===== src/rtl/add_arb.sv =====
// Round-robin arbiter that time-shares one 8-bit ripple adder among NUM_REQ clients.
// Latency: response valid 2 cycles after accept; rsp_ready low freezes the response and blocks new grants.

module adder (
   input  logic [7:0] A,
   input  logic [7:0] B,
   output logic [7:0] Result
);
   assign Result = A + B;
endmodule

module add_arb #(
   parameter int NUM_REQ = 4,
   parameter int ID_W    = 2
) (
   input  logic                   clk,
   input  logic                   rst_n,
   input  logic [NUM_REQ-1:0]     req_valid,
   input  logic [8*NUM_REQ-1:0]   req_a,
   input  logic [8*NUM_REQ-1:0]   req_b,
   output logic [NUM_REQ-1:0]     req_ready,
   output logic                   rsp_valid,
   input  logic                   rsp_ready,
   output logic [ID_W-1:0]        rsp_id,
   output logic [7:0]             rsp_sum,
   output logic                   rsp_carry,
   output logic                   busy
);
   localparam int CW = ID_W + 1;

   typedef enum logic [1:0] {IDLE, EXEC, RESP} state_t;

   state_t          state_q, state_d;
   logic [ID_W-1:0] ptr_q, ptr_d;
   logic [ID_W-1:0] id_q;
   logic [7:0]      op_a_q, op_b_q;
   logic            rsp_valid_q;
   logic [7:0]      rsp_sum_q;
   logic            rsp_carry_q;
   logic [ID_W-1:0] rsp_id_q;

   logic            win_vld;
   logic [ID_W-1:0] win_id;
   logic [CW-1:0]   cand;
   logic [CW-1:0]   ptr_inc;
   logic [7:0]      win_a, win_b;
   logic            accept;
   logic [7:0]      adder_res;
   logic            carry;

   // Search upward from the pointer; ptr < NUM_REQ keeps cand below 2*NUM_REQ, so one wrap suffices.
   always_comb begin
      win_vld = 1'b0;
      win_id  = '0;
      cand    = '0;
      for (int k = 0; k < NUM_REQ; k++) begin
         cand = CW'(ptr_q) + CW'(k);
         if (cand >= CW'(NUM_REQ)) cand = cand - CW'(NUM_REQ);
         if (!win_vld && req_valid[cand[ID_W-1:0]]) begin
            win_vld = 1'b1;
            win_id  = cand[ID_W-1:0];
         end
      end
   end

   always_comb begin
      win_a = '0;
      win_b = '0;
      for (int i = 0; i < NUM_REQ; i++) begin
         if (win_id == ID_W'(i)) begin
            win_a = req_a[8*i +: 8];
            win_b = req_b[8*i +: 8];
         end
      end
      ptr_inc = CW'(win_id) + CW'(1);
      if (ptr_inc == CW'(NUM_REQ)) ptr_inc = '0;
   end

   always_ff @(posedge clk or negedge rst_n) begin
      if (!rst_n) state_q <= IDLE;
      else        state_q <= state_d;
   end

   always_comb begin
      state_d   = state_q;
      req_ready = '0;
      accept    = 1'b0;
      ptr_d     = ptr_q;
      case (state_q)
         IDLE: begin
            if (win_vld && rst_n) begin
               req_ready = NUM_REQ'(1) << win_id;
               accept    = 1'b1;
               ptr_d     = ptr_inc[ID_W-1:0];
               state_d   = EXEC;
            end
         end
         EXEC:    state_d = RESP;
         RESP:    if (rsp_ready) state_d = IDLE;
         default: state_d = IDLE;
      endcase
   end

   adder u_adder (
      .A      (op_a_q),
      .B      (op_b_q),
      .Result (adder_res)
   );

   // Ninth bit of the widened sum; the adder itself exposes no carry.
   assign carry = |(({1'b0, op_a_q} + {1'b0, op_b_q}) >> 8);

   always_ff @(posedge clk or negedge rst_n) begin
      if (!rst_n) begin
         ptr_q       <= '0;
         id_q        <= '0;
         op_a_q      <= '0;
         op_b_q      <= '0;
         rsp_valid_q <= 1'b0;
         rsp_sum_q   <= '0;
         rsp_carry_q <= 1'b0;
         rsp_id_q    <= '0;
      end else begin
         ptr_q <= ptr_d;
         if (accept) begin
            op_a_q <= win_a;
            op_b_q <= win_b;
            id_q   <= win_id;
         end
         if (state_q == EXEC) begin
            rsp_sum_q   <= adder_res;
            rsp_carry_q <= carry;
            rsp_id_q    <= id_q;
            rsp_valid_q <= 1'b1;
         end else if (state_q == RESP && rsp_ready) begin
            rsp_valid_q <= 1'b0;
         end
      end
   end

   assign rsp_valid = rsp_valid_q;
   assign rsp_sum   = rsp_sum_q;
   assign rsp_carry = rsp_carry_q;
   assign rsp_id    = rsp_id_q;
   assign busy      = (state_q != IDLE);

endmodule


===== config.mk =====
export PLATFORM = ihp-sg13g2
export DESIGN_NAME = add_arb
export DESIGN_NICKNAME = d
export VERILOG_FILES = /design/src/rtl/add_arb.sv
export SDC_FILE = /design/constraint.sdc
export NUM_CORES = 1
export LEC_CHECK = 0
export ABC_AREA = 1
export BUFFER_PORTS_ARGS = -buffer_cell sg13g2_buf_2
export CORE_MARGIN = 22
export CORE_UTILIZATION = 52
export DETAILED_ROUTE_END_ITERATION = 10
export PLACE_DENSITY = 0.81
export SYNTH_ARGS = -nofsm -noshare
export SYNTH_HDL_FRONTEND = slang
export SYNTH_SLANG_ARGS = --single-unit

===== constraint.sdc =====
create_clock -name clk -period 2.35 [get_ports clk]
set_input_delay 0.705 -clock clk [delete_from_list [all_inputs] [get_ports clk]]
set_output_delay 0.705 -clock clk [all_outputs]
set_load 0.05 [all_outputs]

# Word level (Yosys, flattened, before mapping)
# Cells that the tools add are included.
[classes] n_addsub=10 multipliers=0 div_mod_pow=0 n_lt_le_gt_ge=8 eq_ne=8 shifts=1 muxes=38 n_bitwise=0 reduce_logical=14
[op_table] operator="8-bit two-way mux" n=8
[op_table] operator="2-bit two-way mux" n=11
[op_table] operator="2-bit by 3-bit < comparator with 1-bit output, second input constant" n=4
[op_table] operator="1-bit two-way mux" n=12
[op_table] operator="8-bit by 8-bit adder with 9-bit output" n=1
[op_table] operator="3-bit greater-or-equal comparator, second input constant" n=3
[op_table] operator="8-bit adder" n=1
[op_table] operator="1-bit binary-select mux with 2-bit select" n=4
[op_table] operator="4-bit two-way mux" n=2
[op_table] operator="2-bit by 1-bit subtractor with 2-bit output, second input constant" n=4
[op_table] operator="2-bit by 1-bit adder with 3-bit output, second input constant" n=2
[op_table] operator="2-bit by 2-bit adder with 3-bit output, second input constant" n=2
[op_table] operator="2-bit == test, second input constant" n=3
[op_table] operator="2-bit one-hot mux with 3 select lines" n=1
[op_table] operator="1-bit logical AND" n=5
[op_table] operator="2-bit by 1-bit == test with 1-bit output, second input constant" n=2
[op_table] operator="2-bit logical NOT" n=2
[op_table] operator="2-bit != test, second input constant" n=2
[op_table] operator="2-bit AND reduction" n=2
[op_table] operator="2-bit nonzero test" n=2
[op_table] operator="1-bit by 2-bit << shifter with 4-bit output, first input constant" n=1
[op_table] operator="3-bit == test, second input constant" n=1
[op_table] operator="2-bit by 3-bit greater-or-equal comparator with 1-bit output, second input constant" n=1
[op_table] operator="1-bit logical NOT" n=3
[totals] regBits=34 latch_bits=0 ram_bits=0 rom_bits=0 input_bits=71 output_inout_bits=17 elab_cells=88 mem_count=0

# Depth between registers and ports, before layout
# Gate-level depths: netlist (run 1).
[depth] word_depth=19 mapped_depth=18

# Hierarchy
# Synthesis (run 1) repeated with hierarchy kept, for this count alone.
[unflattened] hier_cells=356 hier_area_um2=4497.8
[by_module_without_submodules] module="add_arb" instances=1 cells_per_inst=319 area_per_inst_um2=4084.1
[by_module_without_submodules] module="adder" instances=1 cells_per_inst=37 area_per_inst_um2=413.7

# Least setup slack after synthesis (run 1)
# Ideal clock, no wire load.
[synth_path] kind="in2out" from="input port req_valid[1]" to="output port req_ready[0]" arrival_time_ns=1.837 path_slack_ns=-0.192 cell_stages=8 cell_sequence="inv_1 > o21ai_1 > inv_1 > o21ai_1 > nor2_1 > o21ai_1 > inv_2 > nor3_1"
[synth_between] elab_chain_len=15
[synth_lines] element="start: declaration" line_no="18" source="input logic [NUM_REQ-1:0] req_valid,"
[synth_lines] element="1-bit binary-select mux with 2-bit select" line_no="59" source="if (!win_vld && req_valid[cand[ID_W-1:0]]) begin"
[synth_lines] element="1-bit two-way mux (not written as such)" line_no="59"
[synth_lines] element="1-bit two-way mux" line_no="59"
[synth_lines] element="1-bit logical NOT" line_no="59"
[synth_lines] element="1-bit logical AND" line_no="59"
[synth_lines] element="1-bit two-way mux" line_no="59"
[synth_lines] element="1-bit logical NOT" line_no="59"
[synth_lines] element="1-bit logical AND" line_no="59"
[synth_lines] element="1-bit two-way mux" line_no="59"
[synth_lines] element="1-bit logical NOT" line_no="59"
[synth_lines] element="1-bit logical AND" line_no="59"
[synth_lines] element="2-bit two-way mux / 1-bit two-way mux (equally long branches)" line_no="59"
[synth_lines] element="1-bit by 2-bit << shifter with 4-bit output / 1-bit logical AND (equally long branches)" line_no="92, 91"
[synth_lines] element="4-bit two-way mux (*)" line_no="91" source="if (win_vld && rst_n) begin"
[synth_lines] element="4-bit two-way mux (*)" line_no="89" source="case (state_q)"
[synth_lines] element="end: declaration" line_no="21" source="output logic [NUM_REQ-1:0] req_ready,"
# Every way passes the cells marked *; elsewhere a longest branch is shown, timed or not. The select of a mux whose other input is x is not followed.

# Final worst setup path (run 1)
# Same ends and word-level chain as after synthesis.

==> run summary, run 1 <==
Outcome: finished with violations
Failing checks: negative setup slack
Max cap viols: 0
Final setup viols: 5
Routed WL: 9890 um
Commonest non-fill, non-tap cell in the layout: buf_2
Crit path DAT: 1870 ps
Die ar.: 17480 um2
Multiplexer share of the synthesized area: 0
Min Clock Period, post-route: 2574 ps
Area of the multi-input gates: 2123 um2
Die Ht: 132.2 um
Seq/Total Area, Yosys: 0.4115
Total global-route track usage: 0.07650
Routed vias: 2388
TritonCTS Buffers: 9
Req. time, crit path: 1640 ps
Worst-path fanout max: 3
Minimum hold slack: 291.2 ps
RePlAce Congestion: 0.6030
Placeable core area: 7637 um2
# Taps: 0
Metal3 WL: 4378 um
Synth-to-Final Area Change: 33.93%
Maximum clock frequency: 0.3884 GHz
Largest family of logic cells by synthesized area: simple AND/OR/NAND/NOR gates
Vias per inst: 5.283
Fraction of layout cells with a size suffix above 1: 0.3119
Clock slew at the register clock pins of the worst setup and hold paths: 40 ps
Critical R2R Capture: ptr_q[0]
Max-fanout violation count: 0
Worst hold path class: reg2reg
Number of hold violations in the final report: 0
FF-to-FF path depth: 25
Vias in the first global route: 2330
Clock Sinks: 34
WL/cell: 21.88 um
Most frequent cells in the layout: buf_2, nand2_1, nor2_1, buf_1, dfrbpq_1
Iter 0 DRT Violations: 153
Setup WS pre-CTS: -121.0 ps
Clk root buf: buf_4
Slew headroom: 0.9093
Max Slew Vio Count: 0
Layout Skew: 7.592 ps
PortBufs: 87
XOR/XNOR share of the synthesized area: 0.04662
IO Pins: 88
Starting Density: 0.5301
Worst R2R Start: ptr_q[0]
Register area: 1666 um2
Avg Cell Area, Syn: 13.32 um2
FILL cells: 386
Hold Path End: rsp_sum[0]
CP Class: in2out
Min-delay src: rsp_sum[0]
R2R Setup Slk: -70 ps
Routed Antenna Nets: 0
Fraction of the cycle the final worst path needs: 1.095
Skew-Pair Late Insertion Delay: 220 ps
Mapped Cells: 304
Syn. warnings: 1
Unrepaired setup endpoints after global routing: true
Synthesized cell area: 4048 um2
Simple-Gate Fraction of Synth Area: 0.3649
Metal2 Routed Length: 5045 um
Final HPWL DP: 7502 um
CTS Buffer Depth: 2
Row cnt: 23
Total Nets Final: 519
TritonCTS clock tree: built
H-Tree Depth: 3
Pin count of the biggest net entering global routing: 9
Number of distinct library cells after synthesis: 23
Initial antenna violation count: 0
1st-pass router iterations: 4
Seq cells post-synth: 34
Hold Path Cell Cnt: 2
Worst setup SP type: input port
CTS Hold Bufs: 0
Residual DRC: 0
Endpoint type of the worst setup path: primary output
Metal4 WL: 465 um
Die X-Extent: 132.2 um
Grt ovf: 0
Setup ws final: -224.4 ps
Post-synthesis compound-gate area fraction: 0.09770
Number of diodes: 0
Global-route wire length before repair: 14570 um
Least-Margin Pin Slew: 227.4 ps
Syn_nets: 375
-- metal layers --
metal,up-vias,track usage,part of all wire
Metal5,-,0,0
Metal4,0,0,0.047
Metal3,84,0.1177,0.44
Metal2,1026,0.1982,0.51
Metal1,1278,-,-
-- state kept, by name (all words and copies together) (netlist names) --
| name | flops |
|---|---|
| rsp_sum | 8 |
| ptr_q | 2 |
| rsp_id | 2 |
| op_a_q | 8 |
| rsp_valid | 1 |
| id_q | 2 |
| op_b_q | 8 |
| rsp_carry | 1 |
| state_q | 2 |
-- cell usage after synthesis (all sizes together) --
master  count  area, um2
a21oi      29      301.2
a22oi       2      21.70
and2        1      9.072
buf        12      219.5
dfrbpq     34       1666
inv        18      101.6
nand2      87      653.2
nand2b      5      45.36
nand3      19      172.4
nand4       1      10.89
nor2       56      413.7
nor2b      18      163.3
nor3        1      9.072
o21ai       8      72.58
xnor2       5      72.58
xor2        8      116.1
-- cells by family after synthesis --
| kind of cell | after synthesis |
|---|---|
| compound gates | 39 |
| xor+xnor | 13 |
| buf+inv | 30 |
| flops | 34 |
| simple gates | 188 |
-- worst max path at each step --
stage,startpoint,endpoint,slack (ps)
after global placement,req_valid[1],req_ready[0],-70
after global routing,ptr_q[0],req_ready[0],-290
after CTS,req_valid[1],req_ready[1],-80
final,req_valid[1],req_ready[0],-220
after floorplan,req_valid[1],req_ready[0],20
after detailed placement,req_valid[1],req_ready[1],-120
-- critical path: stages --
cell	delay [ps]
buf_16	50
inv_8	20
o21ai_1	100
inv_1	60
o21ai_1	190
nor2_2	90
o21ai_1	220
buf_2	150
inv_2	40
nor3_2	110
buf_8	120
-- stage by stage --
step | std cells | TNS (ps) | cell area (um2) | utilization
floorplan | 304 | 0 | 4066 | -
global placement | 415 | -260.6 | 4906 | 0.6424
detailed placement | 415 | -472.1 | 4906 | 0.6424
CTS | 450 | -348.8 | 5334 | 0.6985
global route | 452 | -1313 | 5421 | 0.7099
finish | 452 | -975.3 | 5421 | 0.7099
-- cell type report --
| cell class | instances | area share |
|---|---|---|
| clock buffers | 9 | 0.02410 |
| flip-flops and latches | 34 | 0.3072 |
| clock inverters | 6 | 0.006024 |
| inverters | 18 | 0.02175 |
| multi-input cells | 240 | 0.3916 |
| repair buffers | 145 | 0.2493 |
-- what timing repair did --
action | in CTS | in global routing
pin swaps | 5 | 7
gates resized for setup | 15 | 17
setup buffers | 20 | 5
setup endpoints to repair | 4 | 5
Power of run 1 is not shown: default switching activity piles up to over one toggle a cycle in this logic, so the estimate is an artifact.
==> inputs of run 2 (changes only) <==
--- a/config.mk
+++ b/config.mk
@@ -8,9 +8,9 @@
 export ABC_AREA = 1
 export BUFFER_PORTS_ARGS = -buffer_cell sg13g2_buf_2
 export CORE_MARGIN = 22
-export CORE_UTILIZATION = 52
+export CORE_UTILIZATION = 45
 export DETAILED_ROUTE_END_ITERATION = 10
-export PLACE_DENSITY = 0.81
+export PLACE_DENSITY = 0.72
 export SYNTH_ARGS = -nofsm -noshare
 export SYNTH_HDL_FRONTEND = slang
 export SYNTH_SLANG_ARGS = --single-unit
==> run summary, run 2 (synthesis gave the netlist of run 1 again) <==
Iter 0 DRT Violations: 123 (-20%)
Setup TNS: -826.4 ps (+148.8 ps)
Fraction of the cycle the final worst path needs: 1.126 (+0.03043)
Vias per inst: 5.186 (-1.8%)
Minimum hold slack: 293.5 ps (+2.259 ps)
Slew headroom: 0.8960 (-0.01327)
Global-route wire length before repair: 14300 um (-1.9%)
H-Tree Depth: 3 (unchanged)
Clk root buf: buf_4
Die Ht: 138.8 um (+5.0%)
Critical R2R Capture: id_q[0]
Least-Margin Pin Slew: 260.7 ps (+33.27 ps)
Initial antenna violation count: 0 (unchanged)
Synth-to-Final Area Change: 34.24%
Worst setup SP type: input port
Worst R2R Start: ptr_q[0]
Max Slew Vio Count: 0 (unchanged)
TritonCTS Buffers: 9 (unchanged)
TritonCTS clock tree: built
Max layer used: Metal4
Metal4 WL: 295 um (-37%)
Fraction of layout cells with a size suffix above 1: 0.2971 (-0.01483)
Max-fanout violation count: 0 (unchanged)
Worst-path fanout max: 4 (+1)
Worst path most repeated cell: buf_1
IO Pins: 88 (unchanged)
CTS Buffer Depth: 2 (unchanged)
Worst hold path class: reg2reg
Slowest cell delay on critical path: 230 ps (about the same)
Clock slew at the register clock pins of the worst setup and hold paths: 40 ps (about the same)
Die ar.: 19280 um2 (+10%)
Req. time, crit path: 2450 ps (+810 ps)
Worst Setup SP: req_valid[2]
Number of hold violations in the final report: 0 (unchanged)
Grt ovf: 0 (unchanged)
# Taps: 0 (unchanged)
Total Nets Final: 518 (-0.19%)
Outcome: finished with violations
RePlAce Congestion: 0.5867 (-2.7%)
Setup ws final: -295.9 ps (-71.51 ps)
Total global-route track usage: 0.06631 (-0.01020)
Crit path DAT: 2740 ps (+870 ps)
Min Clock Period, post-route: 2646 ps (+71.51 ps)
PortBufs: 87 (unchanged)
Die X-Extent: 138.8 um (+5.0%)
Row cnt: 24 (+4.3%)
Maximum clock frequency: 0.3779 GHz (-2.7%)
FF-to-FF path depth: 27 (+8.0%)
Unrepaired setup endpoints after global routing: true
Placeable core area: 8578 um2 (+12%)
Skew-Pair Late Insertion Delay: 220 ps (about the same)
Vias in the first global route: 2398 (+2.9%)
Routed Antenna Nets: 0 (unchanged)
Final HPWL DP: 7621 um (+1.6%)
Slowest stage cell on the critical path: o21ai_1
Residual DRC: 0 (unchanged)
Routed vias: 2339 (-2.1%)
Metal2 Routed Length: 5069 um (+0.48%)
Most frequent cells in the layout: buf_2, nand2_1, buf_1, nor2_1, dfrbpq_1
Min-delay src: rsp_sum[7]
1st-pass router iterations: 4 (unchanged)
Starting Density: 0.4719 (-0.05818)
R2R Setup Slk: -200 ps (-130 ps)
Max cap viols: 0 (unchanged)
Final setup viols: 5 (unchanged)
Endpoint type of the worst setup path: flip-flop
Number of diodes: 0 (unchanged)
CP Class: in2reg
WL/cell: 21.86 um (about the same)
Hold Path Cell Cnt: 2 (unchanged)
Commonest non-fill, non-tap cell in the layout: buf_2
Metal3 WL: 4495 um (+2.7%)
Failing checks: negative setup slack
Hold Path End: rsp_sum[7]
CTS Hold Bufs: 0 (unchanged)
Routed WL: 9860 um (-0.30%)
Layout Skew: 4.704 ps (-2.888 ps)
Pin count of the biggest net entering global routing: 9 (unchanged)
Clock Sinks: 34 (unchanged)
==> run 2: cell count changes in the layout (fill, tap and decap cells not counted), sizes merged <==
cell,change
buf,-1
==> run 2: stage by stage <==
step	setup WS, ps	area [um2]	instances	util
global route	-499.1	5434	451	0.6335
floorplan	21.14	4066	304	-
global placement	-64.27	4933	416	0.5751
CTS	-115.5	5240	434	0.6108
detailed placement	-179.4	4933	416	0.5751
finish	-295.9	5434	451	0.6335
==> run 2: worst max path at each step <==
stage	to	slack, ps	depth (start not counted)
6_report	id_q[0]	-300	25
5_1_grt	id_q[0]	-500	25
4_1_cts	req_ready[0]	-120	12
3_5_place_dp	req_ready[2]	-180	12
3_3_place_gp	req_ready[1]	-60	13
2_1_floorplan	req_ready[0]	20	8
==> run 2: cell type report <==
cell class | count | area, um2
fillers | 475 | 3144
multi-input cells | 240 | 2112
flip-flops and latches | 34 | 1666
repair buffers | 144 | 1364
clock buffers | 9 | 130.6
inverters | 18 | 128.8
clock inverters | 6 | 32.66
==> run 2: timing repair <==
item / in CTS / in global routing
pin swaps: 7 / 5
resized for setup: 17 / 10
setup buffers: 3 / 17
setup endpoints to repair: 4 / 4
cloned: 0 / 0
==> run 2: routing by layer <==
| metal | track usage | vias to the layer above |
|---|---|---|
| Metal4 | 0.0002413 | 0 |
| Metal5 | 0 | - |
| Metal1 | - | 1272 |
| Metal2 | 0.1573 | 1021 |
| Metal3 | 0.1127 | 46 |
==> run 2: critical path, delay by kind of cell <==
family	cells	cell delay (ps)
buf+inv	16	1200
compound gates	3	400
simple gates	6	450
Power of run 2 is left out for the same reason.
